--- src/rtl/ahb_pkg.sv ---
// Shared AHB-Lite encodings and the memory-controller state encoding.
package ahb_pkg;

  localparam logic [1:0] HTRANS_IDLE   = 2'd0;
  localparam logic [1:0] HTRANS_BUSY   = 2'd1;
  localparam logic [1:0] HTRANS_NONSEQ = 2'd2;
  localparam logic [1:0] HTRANS_SEQ    = 2'd3;

  localparam logic [2:0] HSIZE_BYTE = 3'd0;
  localparam logic [2:0] HSIZE_HALF = 3'd1;
  localparam logic [2:0] HSIZE_WORD = 3'd2;

  localparam logic HRESP_OKAY  = 1'b0;
  localparam logic HRESP_ERROR = 1'b1;

  typedef enum logic [2:0] {
    ST_IDLE = 3'd0,
    ST_RD1  = 3'd1,
    ST_RD2  = 3'd2,
    ST_WR   = 3'd3,
    ST_RMW1 = 3'd4,
    ST_RMW2 = 3'd5,
    ST_ERR1 = 3'd6,
    ST_ERR2 = 3'd7
  } ctrl_state_t;

endpackage

--- src/rtl/ahb_lane_merge.sv ---
// Combinational little-endian lane merge: replaces the byte/half/word lanes
// selected by hsize and byte lane in the old word with the new word's lanes.
module ahb_lane_merge
  import ahb_pkg::*;
(
  input  logic [31:0] i_old_word,
  input  logic [31:0] i_new_word,
  input  logic [2:0]  i_hsize,
  input  logic [1:0]  i_lane,
  output logic [31:0] o_merged
);

  logic [3:0] w_byte_en;

  always_comb begin
    w_byte_en = 4'b1111;
    case (i_hsize)
      HSIZE_BYTE: w_byte_en = 4'b0001 << i_lane;
      HSIZE_HALF: w_byte_en = i_lane[1] ? 4'b1100 : 4'b0011;
      default:    w_byte_en = 4'b1111;
    endcase
  end

  genvar gi;
  generate
    for (gi = 0; gi < 4; gi = gi + 1) begin : g_lane
      assign o_merged[8*gi +: 8] = w_byte_en[gi] ? i_new_word[8*gi +: 8]
                                                 : i_old_word[8*gi +: 8];
    end
  endgenerate

endmodule

--- src/rtl/ahb_mem_ctrl.sv ---
// AHB-Lite slave sequencing a single-port word memory; sub-word writes become
// read-modify-write. Define AHB_MEM_CTRL_ERR_EN to ERROR misaligned/oversize accesses.
module ahb_mem_ctrl
  import ahb_pkg::*;
#(
  parameter int MEM_AW = 10
) (
  input  logic              clk,
  input  logic              reset,
  input  logic              hsel,
  input  logic [31:0]       haddr,
  input  logic [1:0]        htrans,
  input  logic              hwrite,
  input  logic [2:0]        hsize,
  input  logic [31:0]       hwdata,
  input  logic              hready,
  output logic              hreadyout,
  output logic              hresp,
  output logic [31:0]       hrdata,
  output logic [MEM_AW-1:0] mem_addr,
  output logic [31:0]       mem_wdata,
  output logic              mem_read,
  output logic              mem_write,
  input  logic [31:0]       mem_rdata
);

  ctrl_state_t       r_state;
  ctrl_state_t       w_next_state;
  logic              r_hreadyout;
  logic              r_hresp;
  logic [31:0]       r_hrdata;
  logic [MEM_AW-1:0] r_mem_addr;
  logic [31:0]       r_mem_wdata;
  logic              r_mem_read;
  logic              r_mem_write;
  logic [2:0]        r_size;
  logic [1:0]        r_lane;

  logic              w_accept;
  logic              w_err;
  logic [2:0]        w_size_eff;
  logic [1:0]        w_lane_eff;
  logic [31:0]       w_merged;
  logic              w_unused;

  assign w_accept = hsel & htrans[1] & hready;
  assign w_unused = ^{haddr[31:MEM_AW+2], htrans[0]};

`ifdef AHB_MEM_CTRL_ERR_EN
  assign w_err = (hsize > HSIZE_WORD)
               | ((hsize == HSIZE_HALF) & haddr[0])
               | ((hsize == HSIZE_WORD) & (|haddr[1:0]));
  assign w_size_eff = hsize;
  assign w_lane_eff = haddr[1:0];
`else
  // Oversize collapses to word; misaligned halves/words are force-aligned.
  assign w_err      = 1'b0;
  assign w_size_eff = (hsize > HSIZE_WORD) ? HSIZE_WORD : hsize;
  assign w_lane_eff = (hsize == HSIZE_HALF) ? {haddr[1], 1'b0} : haddr[1:0];
`endif

  always_comb begin
    w_next_state = ST_IDLE;
    if (w_accept) begin
      if (w_err)                         w_next_state = ST_ERR1;
      else if (!hwrite)                  w_next_state = ST_RD1;
      else if (w_size_eff == HSIZE_WORD) w_next_state = ST_WR;
      else                               w_next_state = ST_RMW1;
    end
  end

  ahb_lane_merge u_lane_merge (
    .i_old_word (mem_rdata),
    .i_new_word (hwdata),
    .i_hsize    (r_size),
    .i_lane     (r_lane),
    .o_merged   (w_merged)
  );

  always_ff @(posedge clk or posedge reset) begin
    if (reset) begin
      r_state     <= ST_IDLE;
      r_hreadyout <= 1'b1;
      r_hresp     <= HRESP_OKAY;
      r_hrdata    <= '0;
      r_mem_addr  <= '0;
      r_mem_wdata <= '0;
      r_mem_read  <= 1'b0;
      r_mem_write <= 1'b0;
      r_size      <= HSIZE_WORD;
      r_lane      <= 2'd0;
    end else begin
      case (r_state)
        ST_RD1: begin
          r_hrdata    <= mem_rdata;
          r_mem_read  <= 1'b0;
          r_hreadyout <= 1'b1;
          r_state     <= ST_RD2;
        end
        ST_RMW1: begin
          r_mem_wdata <= w_merged;
          r_mem_read  <= 1'b0;
          r_mem_write <= 1'b1;
          r_hreadyout <= 1'b1;
          r_state     <= ST_RMW2;
        end
        ST_ERR1: begin
          r_hreadyout <= 1'b1;
          r_state     <= ST_ERR2;
        end
        // IDLE and every final data-phase cycle (hreadyout=1) may accept.
        default: begin
          r_state     <= w_next_state;
          r_mem_read  <= (w_next_state == ST_RD1) | (w_next_state == ST_RMW1);
          r_mem_write <= (w_next_state == ST_WR);
          r_hresp     <= (w_next_state == ST_ERR1) ? HRESP_ERROR : HRESP_OKAY;
          r_hreadyout <= !((w_next_state == ST_RD1) | (w_next_state == ST_RMW1) |
                           (w_next_state == ST_ERR1));
          if (w_accept) begin
            r_mem_addr <= haddr[MEM_AW+1:2];
            r_size     <= w_size_eff;
            r_lane     <= w_lane_eff;
          end
        end
      endcase
    end
  end

  assign hreadyout = r_hreadyout;
  assign hresp     = r_hresp;
  assign hrdata    = r_hrdata;
  assign mem_addr  = r_mem_addr;
  assign mem_read  = r_mem_read;
  assign mem_write = r_mem_write;
  // Full-word writes forward the data-phase hwdata straight to the memory.
  assign mem_wdata = (r_state == ST_WR) ? hwdata : r_mem_wdata;

endmodule

--- config.mk ---
export PLATFORM = ihp-sg13g2
export DESIGN_NAME = ahb_mem_ctrl
export DESIGN_NICKNAME = d
export VERILOG_FILES = /design/src/rtl/ahb_pkg.sv /design/src/rtl/ahb_lane_merge.sv /design/src/rtl/ahb_mem_ctrl.sv
export SDC_FILE = /design/constraint.sdc
export NUM_CORES = 1
export LEC_CHECK = 0
export ABC_AREA = 1
export BUFFER_PORTS_ARGS = -buffer_cell sg13g2_buf_2
export CAP_MARGIN = 10
export CORE_UTILIZATION = 40
export CTS_BUF_LIST = sg13g2_buf_16
export CTS_CLUSTER_DIAMETER = 200
export CTS_CLUSTER_SIZE = 8
export DETAILED_ROUTE_END_ITERATION = 10
export HOLD_SLACK_MARGIN = 0.1
export MAX_ROUTING_LAYER = Metal4
export PLACE_DENSITY_LB_ADDON = 0.2
export SETUP_SLACK_MARGIN = 0.5
export SKIP_LAST_GASP = 1
export SLEW_MARGIN = 20
export SYNTH_ARGS = -nofsm -noshare
export SYNTH_HDL_FRONTEND = slang
export SYNTH_SLANG_ARGS = --single-unit
--- constraint.sdc ---
create_clock -name clk -period 5.45 [get_ports clk]
set_input_delay 0.2725 -clock clk [delete_from_list [all_inputs] [get_ports clk]]
set_output_delay 0.2725 -clock clk [all_outputs]
set_load 0.005 [all_outputs]
* After elaboration in Yosys (flattened, before gate mapping)
Cells that the tools add are included.
Word-level totals: flip-flop bits (word level) 86, input port bits 106, output and inout port bits 78, word-level logic and storage cells 51
Cells by class: magnitude comparators 1, equal/unequal tests 11, shift-type cells 1, multiplexer cells 17, bitwise operators 5, reduce and logical (&&, ||, !) cells 6
Operators with widths (count):
- $mux W32 | 1
- $mux W8 | 4
- $eq A3 B1 Y1 const B | 4
- $eq A3 B3 Y1 const B | 4
- $mux W3 | 4
- $eq A3 B2 Y1 const B | 3
- $pmux W3 S3 | 1
- $pmux W4 S2 | 1
- $mux W4 | 1
- $pmux W1 S2 | 2
- $reduce_or A2 Y1 | 2
- $shl A1 B2 Y4 const A | 1
- $gt A3 B2 Y1 const B | 1
- $logic_not A3 Y1 | 1
- $mux W1 | 3
- $reduce_or A3 Y1 | 1
- $and A1 B1 Y1 | 2
- $or A1 B1 Y1 | 2
- $reduce_and A2 Y1 | 1
- $logic_not A1 Y1 | 1
- $not A1 Y1 | 1

* Depth between registers and ports, before layout
Gate-level depths: netlist (run 1).
depth in word-level cells 11, depth in mapped cells 8, depth with buffers taken out 7

* Hierarchy
Synthesis (run 1) repeated with hierarchy kept, for this count alone.
Second synthesis, totals: cells, all modules 391, area, all modules 7607.8 µm²
By module, submodules not included:
- ahb_mem_ctrl | times used 1, cells an instance 277, area each 6642.5 µm²
- ahb_lane_merge | times used 1, cells an instance 114, area each 965.3 µm²

* Worst setup path after synthesis (run 1)
Ideal clock, no wire load.
kind register to output, start point register r_state[0], end point output port mem_wdata[10], arrival time 0.627 ns, data required time 5.178 ns, setup slack 4.550 ns, stages on the path, launching flop included 7, path buffers 2, cells stage by stage dfrbpq_1 > inv_4 > nor2_2 > nand2_1 > buf_4 > buf_4 > o21ai_1
Between the ends: word-level cells in the longest chain between the ends 2
RTL lines:
- start: declaration | line ahb_mem_ctrl.sv:27 | ctrl_state_t r_state;
- start signal: assignment | line ahb_mem_ctrl.sv:113 | r_state <= w_next_state;
- $eq A3 B2 Y1 | line ahb_mem_ctrl.sv:136 | assign mem_wdata = (r_state == ST_WR) ? hwdata : r_mem_wdata;
- $mux W32 | line ahb_mem_ctrl.sv:136
- end: declaration | line ahb_mem_ctrl.sv:21 | output logic [31:0] mem_wdata,
Every way passes these cells.

* Worst setup path after layout (run 1)
start point register r_state[2], end point output port mem_wdata[30]
The elaborated chain is that of the path after synthesis.

==> results.json, run 1 <==
{
  "run_status": "complete, but fails checks",
  "failed_checks": "max-fanout violations",
  "tightestPinTransition_ns": 0.273,
  "grt_first_pass_wirelength_um": 27600,
  "hold_path_class": "in2reg",
  "start_util_pct": 41.4,
  "maxUsedRoutingLayer": "Metal4",
  "clock_latency_ns": 0.22,
  "fin_cells": 768,
  "finClkSkew_ns": 0.00816,
  "antennaDiodeCount": 0,
  "cts.repair.resized": 0,
  "vias": 4025,
  "cpMaxStageDelayCell": "sg13g2_dfrbpq_1",
  "timing.critical_path.mode_cell": "sg13g2_buf_1",
  "yosys_warnings": 1,
  "dieWidth_um": 176,
  "detail_route.drc_violations": 0,
  "io-pin-count": 184,
  "cap_viol_max_count": 0,
  "grt_remaining_overflow": 0,
  "synth-seq-cells": 84,
  "detailroute.wirelength.metal3_um": 8080,
  "critPathLaunchType": "register",
  "detailedRoute.firstPassIterationCount": 4,
  "synthesis.nets": 656,
  "detailedRoute.firstIterationViolations": 208,
  "hold_buffers": 0,
  "grt_start_max_net_pins": 17,
  "drv_fanout": 1,
  "wl_metal4_um": 82,
  "synth.top_cells.by_area": "sg13g2_dfrbpq_1, sg13g2_nand2_1, sg13g2_o21ai_1",
  "max_freq_mhz": 552,
  "grt_antenna_before_repair": 0,
  "inserted_clock_buffers": 17,
  "worst_path_largest_cell_delay_ns": 0.19,
  "final_net_count": 864,
  "num_tap_cells": 0,
  "clock_tree_from_tritoncts": "done",
  "die_height_um": 176,
  "synth_top_cell_area_share_pct": 52.1,
  "fp-row-count": 36,
  "drt_wl_cell_um": 23.3,
  "timing_max_transition_violations_final": 0,
  "ctsRootBufferMaster": "sg13g2_buf_16",
  "layout-drive-gt1-share_pct": 25.9,
  "area_growth_syn_to_fin_pct": 29.2,
  "crit_type": "reg2out",
  "tritoncts_num_sinks": 84,
  "hold_viol_final": 0,
  "timing.final.crit_period_ns": 1.81,
  "globalplace.congestion": 0.697,
  "worst_ep_arrival_time_ns": 1.54,
  "drt-total-wl_um": 17900,
  "drt-vias-per-instance": 5.24,
  "core-area_mm2": 0.0191,
  "timing.critical_path.cells": "nor2_2 > nand2_1 > buf_1 > buf_1 > buf_1 > buf_1 > nand2_1 > o21ai_1 > buf_2",
  "layout_worst_path_cycle_share_pct": 33.3,
  "synth.cell_area_mm2": 0.00790,
  "cp_top_family": "buffers and inverters",
  "synthCells": 550,
  "cts_setup_buffers": 0,
  "timing.critical_path.fanout_max": 8,
  "first_global_vias": 4200,
  "worstPathRequired_ns": 5.18,
  "synth_area_per_cell_um2": 14.4,
  "synth_seq_area_share_pct": 52.1,
  "static-leakage-power_nw": 609,
  "cts-root-to-sink-buffers": 2,
  "max-slew-margin-rel_pct": 89.1,
  "final_setup_violation_count": 0,
  "yosysTopAreaCell": "sg13g2_dfrbpq_1",
  "sum_neg_setup_slack_ns": 0,
  "power_density_mw_per_mm2": 250,
  "cp.buffers_inverters": 5,
  "synth.distinct_cells": 21,
  "dieArea_mm2": 0.0308,
  "track_usage_pct": 11.0,
  "antenna_violating_nets_post_route": 0,
  "grt_setup_unrepaired": "no",
  "port-buffer-count": 161,
  "clkSlewWorstSetupHoldPaths_ns": 0.02,
  "peakVddDrop_v": 0.00405,
  "end_kind": "output port",
  "place_hpwl_um": 14600,
  "postPlaceCellArea_mm2": 0.00937,
  "dp_cells": 739,
  "htree_levels": 4,
  "finish.instance_area_mm2": 0.0102,
  "metal2_length_um": 9750
}
==> placed cells by master, fill, tap and decap left out, types with 2 or more instances in the layout <==
master,Yosys,routed
sg13g2_buf_2,7,161
sg13g2_inv_1,83,95
sg13g2_buf_1,2,57
sg13g2_nor2_2,2,2
sg13g2_a21oi_1,2,2
sg13g2_nand3_1,65,65
sg13g2_buf_16,0,17
sg13g2_dfrbpq_1,84,84
sg13g2_nand2_1,178,178
sg13g2_nand2_2,14,14
sg13g2_nor2_1,4,4
sg13g2_o21ai_1,81,81
==> cell families (layout without fill, tap and decap cells) <==
logic type	after synthesis	count (layout)	synth area share, %
buf+inv	115	333	11.3
other cells	1	1	0.0919
flops	84	84	52.1
compound gates	85	85	9.85
simple gates	265	265	26.7
==> layer usage <==
| layer | track usage (%) | up-vias |
|---|---|---|
| Metal1 | - | 2208 |
| Metal2 | 19.8 | 1793 |
| Metal3 | 12.8 | 24 |
| Metal4 | 0 | 0 |
| Metal5 | - | - |
==> cell type report <==
class / instances / area (um^2)
Timing Repair Buffer: 218 / 1870
Fill cell: 1144 / 8870
Sequential cell: 84 / 4120
Clock buffer: 17 / 771
Tie cell: 1 / 7.26
Inverter: 86 / 488
Multi-Input combinational cell: 350 / 2880
Clock inverter: 12 / 65.3
==> through the flow <==
stage / setup WS (ns) / utilization, % / total power [mW] / hold WS (ns)
final: 3.64 / 53.5 / 2.55 / 0.225
after global routing: 3.49 / 53.5 / 2.69 / 0.209
after CTS: 3.62 / 53.5 / 2.58 / 0.207
after detailed placement: 3.87 / 49.1 / 1.91 / 0.281
after global placement: 3.89 / 49.1 / 1.89 / 0.278
after floorplan: 3.51 / - / 1.59 / 0.269
==> cell usage after synthesis <==
master	number
sg13g2_o21ai_1	81
sg13g2_a21oi_2	1
sg13g2_a22oi_1	1
sg13g2_nand2_2	14
sg13g2_nand2_1	178
sg13g2_nand3_1	65
sg13g2_nor2b_1	1
sg13g2_nor2_2	2
sg13g2_buf_8	4
sg13g2_inv_4	1
sg13g2_and3_2	1
sg13g2_a21oi_1	2
sg13g2_buf_2	7
sg13g2_buf_1	2
sg13g2_buf_4	16
sg13g2_inv_8	1
sg13g2_tielo	1
sg13g2_dfrbpq_1	84
sg13g2_nor2_1	4
sg13g2_inv_2	1
sg13g2_inv_1	83
==> worst paths after layout <==
check                            from             to  slack, ns  cells after the start
max in group asynchronous       reset    mem_addr[5]       4.18                      6
max                        r_state[2]  mem_wdata[30]       3.64                      9
min                          haddr[3]    mem_addr[1]       0.23                      3
min in group asynchronous       reset     hrdata[21]       0.38                      2
max reg2reg                r_state[1]     hrdata[18]       4.16                      7
min reg2reg                hrdata[25]     hrdata[25]       0.28                      2
==> report_power, final <==
group          switching, mW  internal (mW)  total, mW
Combinational          0.318          0.284      0.602
Sequential            0.0876           1.20       1.29
Clock                  0.202          0.456      0.658
==> flip-flops by register name, summed over array words and instances (netlist names) <==
| name | flops |
|---|---|
| r_state | 3 |
| r_size | 2 |
| r_lane | 2 |
| mem_write | 1 |
| mem_read | 1 |
| r_mem_wdata | 32 |
| mem_addr | 10 |
| hreadyout | 1 |
| hrdata | 32 |
==> worst register-to-register path, stage delays in order, from the launching register on <==
cell	delay [ns]
sg13g2_dfrbpq_1	0.23
sg13g2_inv_1	0.10
sg13g2_nand2_2	0.11
sg13g2_buf_1	0.17
sg13g2_buf_1	0.21
sg13g2_buf_1	0.21
sg13g2_nand2_1	0.08
sg13g2_o21ai_1	0.04
Power figures use the tool's default switching activity.
==> run 2: changes to the inputs <==
- clock period: 5.45 -> 1.49 ns (I/O delays scaled with it)
==> results.json, run 2 (same netlist as run 1, synthesis figures left out) <==
{
  "run_status": "complete, but fails checks",
  "failed_checks": "max-fanout violations",
  "drv_fanout": 1,
  "grt_antenna_before_repair": 0,
  "worstHoldEndpoint": "r_size[1]",
  "start_util_pct": 41.4,
  "cap_viol_max_count": 0,
  "detailedRoute.firstIterationViolations": 186,
  "io-pin-count": 184,
  "final_core_util_pct": 63.9,
  "first_global_vias": 4652,
  "worst-r2r-cell-count": 12,
  "antenna_violating_nets_post_route": 0,
  "global_routing_usage_on_metal4_pct": 0,
  "layout_worst_path_cycle_share_pct": 76.7,
  "die_height_um": 176,
  "timing.final.crit_period_ns": 1.14,
  "layer_carrying_the_most_global_route_usage": "Metal2",
  "end_kind": "output port",
  "grt.metal3_usage_pct": 13.5,
  "detailedRoute.firstPassIterationCount": 4,
  "peakVddDrop_v": 0.0139,
  "power_density_mw_per_mm2": 800,
  "max-slew-margin-rel_pct": 90.6,
  "tightestPinTransition_ns": 0.236,
  "antennaDiodeCount": 0,
  "area_growth_syn_to_fin_pct": 54.4,
  "drt-vias-per-instance": 5.16,
  "grtUsagemetal2_pct": 22.3,
  "finClkSkew_ns": 0.00327,
  "max_freq_mhz": 875,
  "dieArea_mm2": 0.0308,
  "crit_type": "reg2out",
  "regToRegEndpoint": "r_state[1]",
  "clock_latency_ns": 0.21,
  "hold_viol_final": 0,
  "htree_levels": 4,
  "final_net_count": 960,
  "layout-drive-gt1-share_pct": 31.3,
  "dieWidth_um": 176,
  "num_tap_cells": 0,
  "inserted_clock_buffers": 17,
  "worst_ep_arrival_time_ns": 1.07,
  "worstPathRequired_ns": 1.42,
  "sum_neg_setup_slack_ns": 0,
  "grt_remaining_overflow": 0,
  "worst_hold_path_cell_count": 4,
  "detail_route.drc_violations": 0,
  "final.fill_count": 993,
  "static-leakage-power_nw": 536,
  "grt_first_pass_wirelength_um": 30500,
  "final_setup_violation_count": 0,
  "timing.critical_path.fanout_max": 7,
  "clock_tree_from_tritoncts": "done",
  "track_usage_pct": 12.1,
  "reg2reg_from": "r_state[0]",
  "hold_path_class": "in2reg",
  "place_hpwl_um": 14800,
  "port-buffer-count": 161,
  "ctsRootBufferMaster": "sg13g2_buf_16",
  "reg_to_reg_setup_timing_slack_ns": 0.36,
  "critPathLaunchType": "register",
  "drt_wl_cell_um": 23.2,
  "fp-row-count": 36,
  "drt-total-wl_um": 20000,
  "core-area_mm2": 0.0191,
  "grt_setup_unrepaired": "yes",
  "final_common_cell": "sg13g2_buf_2",
  "cts-root-to-sink-buffers": 2,
  "vias": 4462,
  "timing_max_transition_violations_final": 0,
  "globalplace.congestion": 0.703,
  "min-delay-start": "hsize[2]",
  "highest_count_cells_in_the_layout_ignoring_fill_and_taps": "sg13g2_buf_2, sg13g2_nand2_1, sg13g2_inv_1",
  "grt_start_max_net_pins": 17,
  "clkSlewWorstSetupHoldPaths_ns": 0.02,
  "tritoncts_num_sinks": 84
}
run 2: changes by cell type in the layout (fill, tap and decap cells not counted), moves of 2 or more:
cell                  change
sg13g2_nand2_1            -8
sg13g2_buf_2             +19
sg13g2_dfrbpq_1           -2
sg13g2_dlygate4sd3_1     +48
sg13g2_nor2_1             -2
sg13g2_nor2_2             +2
sg13g2_buf_16             +9
sg13g2_nand2_2            +8
sg13g2_buf_1             -10
sg13g2_buf_8             +22
sg13g2_dfrbpq_2           +2
sg13g2_buf_4              +8
run 2: per-layer routing:
metal   wire (um)  up-vias
Metal1          -     2412
Metal2      11200     1994
Metal3       8620       56
Metal4        254        0
Metal5          0        -
run 2: report_power, final:
part	switching (mW)	internal [mW]
sequential	0.330	4.39
clock	0.749	1.67
combinational	1.27	1.35
total	2.35	7.41
run 2: timing repair:
| item | 4_1_cts | 5_1_grt |
|---|---|---|
| gates resized for setup | 60 | 46 |
| endpoints found under the hold margin | 49 | 0 |
| pin swaps | 28 | 27 |
| setup buffers | 24 | 18 |
| hold buffers | 48 | 0 |
| endpoints found under the setup margin | 80 | 110 |
run 2: worst max path at each step:
| stage | endpoint | slack, ns | cells past startpoint | startpoint |
|---|---|---|---|---|
| after CTS | mem_wdata[30] | 0.38 | 8 | r_state[0] |
| after detailed placement | mem_wdata[2] | 0.35 | 7 | r_state[0] |
| after global placement | mem_wdata[2] | 0.34 | 7 | r_state[0] |
| after floorplan | r_mem_wdata[0] | 0.72 | 8 | r_state[0] |
| final | mem_wdata[30] | 0.35 | 8 | r_state[0] |
| after global routing | mem_wdata[30] | 0.27 | 8 | r_state[0] |
run 2: stage by stage:
| step | instance area (um^2) | hold WS (ns) | std cells | power [mW] | worst slack, ns |
|---|---|---|---|---|---|
| after detailed placement | 9440 | 0.251 | 745 | 6.99 | 0.353 |
| final | 12200 | 0.115 | 864 | 9.76 | 0.347 |
| after floorplan | 7910 | 0.183 | 550 | 5.82 | 0.724 |
| after CTS | 11700 | 0.106 | 846 | 9.67 | 0.379 |
| after global routing | 12200 | 0.124 | 864 | 10.3 | 0.270 |
| after global placement | 9440 | 0.251 | 745 | 6.93 | 0.337 |
run 2: cell type report:
class                      instances  area (um^2)  share of cell area [%]
clock inverter                    12         65.3                   0.536
tie                                1         7.26                  0.0595
sequential                        84         4120                    33.8
timing repair buffer             314         3800                    31.2
multi-input combinational        350         2920                    24.0
inverter                          86          510                    4.18
clock buffer                      17          771                    6.32
run 2: worst max-delay path, stage by stage, from the launching register on:
cell and delay, ns:
sg13g2_dfrbpq_2 0.19, sg13g2_inv_4 0.03, sg13g2_nor2_2 0.07, sg13g2_nand2_2 0.08
sg13g2_buf_8 0.11, sg13g2_buf_16 0.09, sg13g2_buf_16 0.07, sg13g2_o21ai_1 0.11
sg13g2_buf_2 0.11
==> run 3: changes to the inputs <==
- ABC_AREA: 1 -> 0
- clock period: 1.49 -> 1 ns (I/O delays scaled with it)
==> results.json, run 3 <==
{
  "synth.distinct_cells": 22,
  "layout-drive-gt1-share_pct": 40.8,
  "io-pin-count": 184,
  "critPathLaunchType": "register",
  "crit_type": "reg2out",
  "tritoncts_num_sinks": 84,
  "synth.top_cells.by_area": "sg13g2_dfrbpq_1, sg13g2_mux2_1, sg13g2_nand2_1",
  "vias": 3398,
  "power_density_mw_per_mm2": 1290,
  "worst-r2r-cell-count": 7,
  "detailedRoute.firstIterationViolations": 162,
  "finish.instance_area_mm2": 0.0113,
  "tightestPinTransition_ns": 0.232,
  "dieArea_mm2": 0.0288,
  "track_usage_pct": 11.1,
  "yosys_warnings": 1,
  "final_core_util_pct": 63.7,
  "clkPwrFrac_pct": 24.7,
  "drt-total-wl_um": 17100,
  "peakVddDrop_v": 0.00917,
  "first_global_vias": 3764,
  "synth-seq-cells": 84,
  "clock_tree_from_tritoncts": "done",
  "max-slew-margin-rel_pct": 90.7,
  "synth.cell_area_mm2": 0.00726,
  "synthCells": 316,
  "drv_fanout": 1,
  "hold_viol_final": 0,
  "worstPathRequired_ns": 0.95,
  "highest_count_cells_in_the_layout_ignoring_fill_and_taps": "sg13g2_buf_2, sg13g2_mux2_1, sg13g2_buf_1",
  "globalplace.congestion": 0.648,
  "comb_power_share_pct": 27.4,
  "synth_area_per_cell_um2": 23.0,
  "die_height_um": 170,
  "synthesis.nets": 422,
  "ctsRootBufferMaster": "sg13g2_buf_16",
  "cts-root-to-sink-buffers": 2,
  "max_freq_mhz": 953,
  "num_tap_cells": 0,
  "port-buffer-count": 161,
  "inserted_clock_buffers": 17,
  "drt_wl_cell_um": 27.0,
  "clkSlewWorstSetupHoldPaths_ns": 0.02,
  "synth_seq_area_share_pct": 56.7,
  "run_status": "complete, but fails checks",
  "final.fill_count": 849,
  "grt_start_max_net_pins": 17,
  "grt_first_pass_wirelength_um": 25600,
  "postPlaceCellArea_mm2": 0.00910,
  "power_report.internal_total_mw": 11.6,
  "worst_hold_path_cell_count": 3,
  "cap_viol_max_count": 0,
  "layout_worst_path_cycle_share_pct": 105,
  "core-area_mm2": 0.0178,
  "timing.final.crit_period_ns": 1.05,
  "total_power_mw": 14.7,
  "final_net_count": 728,
  "start_util_pct": 40.8,
  "synth_top_cell_area_share_pct": 56.7,
  "seqPwrFrac_pct": 47.8,
  "timing_max_transition_violations_final": 0,
  "power.switching_fraction_pct": 20.6,
  "area_growth_syn_to_fin_pct": 56.1,
  "place_hpwl_um": 12600,
  "end_kind": "output port",
  "dominant_synthesized_flop_cell": "sg13g2_dfrbpq_1",
  "hold_path_class": "in2reg",
  "synth_top_cells_by_count": "sg13g2_mux2_1, sg13g2_dfrbpq_1, sg13g2_nand2_1",
  "post-synth-top-count-cell": "sg13g2_mux2_1",
  "worst_hold_slack_across_all_endpoints_ns": 0.0218,
  "fin_cells": 635,
  "antenna_violating_nets_post_route": 0,
  "grt_antenna_before_repair": 0,
  "detail_route.drc_violations": 0,
  "antennaDiodeCount": 0,
  "grt_remaining_overflow": 0,
  "final.setup.worst_slack_ns": -0.0494,
  "timing.critical_path.fanout_max": 7,
  "static-leakage-power_nw": 517,
  "final_common_cell": "sg13g2_buf_2",
  "switchingPower_mw": 3.02,
  "failed_checks": "max-fanout violations, negative setup slack",
  "worst_ep_arrival_time_ns": 1.00,
  "htree_levels": 4,
  "detailedRoute.firstPassIterationCount": 4,
  "sum_neg_setup_slack_ns": -1.01,
  "final_setup_violation_count": 36,
  "fp-row-count": 35,
  "grt_setup_unrepaired": "yes",
  "yosysTopAreaCell": "sg13g2_dfrbpq_1",
  "dp_cells": 504,
  "detailedPlace.worstSlack_ns": 0.0184,
  "finClkSkew_ns": 0.00635,
  "dieWidth_um": 170,
  "drt-vias-per-instance": 5.35,
  "clock_latency_ns": 0.22
}
-- run 3: final timing paths --
check                           startpoint               to  slack [ns]
max                             r_state[1]    mem_wdata[22]       -0.05
min                             hwdata[27]  r_mem_wdata[27]        0.02
max reg2reg                     r_state[0]   r_mem_wdata[4]       -0.01
min reg2reg                r_mem_wdata[26]  r_mem_wdata[26]        0.31
max in group asynchronous            reset  r_mem_wdata[14]        0.52
min in group asynchronous            reset   r_mem_wdata[5]        0.18
-- run 3: logic make-up after synthesis --
kind of cell    count (synthesis)  share of synthesized area (%)
mux                           118                           29.5
other cells                     1                          0.100
simple gates                   47                           5.42
buf+inv                        32                           3.82
compound gates                 34                           4.47
flops                          84                           56.7
-- run 3: area by class of cell --
cell class / instances / area [um^2] / area share [%]
sequential: 84 / 4150 / 36.7
tie: 1 / 7.26 / 0.0640
clock buffer: 17 / 771 / 6.80
multi-input combinational: 199 / 2900 / 25.6
clock inverter: 15 / 81.6 / 0.720
timing repair buffer: 304 / 3320 / 29.3
inverter: 15 / 98.0 / 0.865
-- run 3: what timing repair did --
item | CTS | global route
gates resized for setup | 36 | 25
pin swaps | 5 | 4
setup endpoints to repair | 161 | 161
hold buffers | 32 | 6
setup buffers | 43 | 18
endpoints found under the hold margin | 56 | 24
-- run 3: per-layer routing --
metal   share of wire (%)  routed length [um]  up-vias  GRT usage [%]
Metal1                  -                   -     1806              -
Metal2                 55                9410     1543           20.3
Metal3                 43                7330       49           12.4
Metal4                2.2                 375        0          0.237
Metal5                  0                   0        -              -
-- run 3: worst max-delay path, stage by stage (launching register included) --
cell and delay (ns):
sg13g2_dfrbpq_2 0.19, sg13g2_nand2_2 0.06, sg13g2_nor2_2 0.10, sg13g2_buf_8 0.12, sg13g2_buf_16 0.08, sg13g2_mux2_1 0.16
sg13g2_buf_2 0.09
-- run 3: power by group through the flow --
stage | clock network, mW | registers, mW | logic (mW)
after floorplan | 0 | 6.94 | 1.73
after global placement | 0 | 7.00 | 3.39
after detailed placement | 0 | 7.03 | 3.41
after CTS | 3.68 | 6.98 | 3.89
after global routing | 3.81 | 7.12 | 4.39
final | 3.63 | 7.02 | 4.02
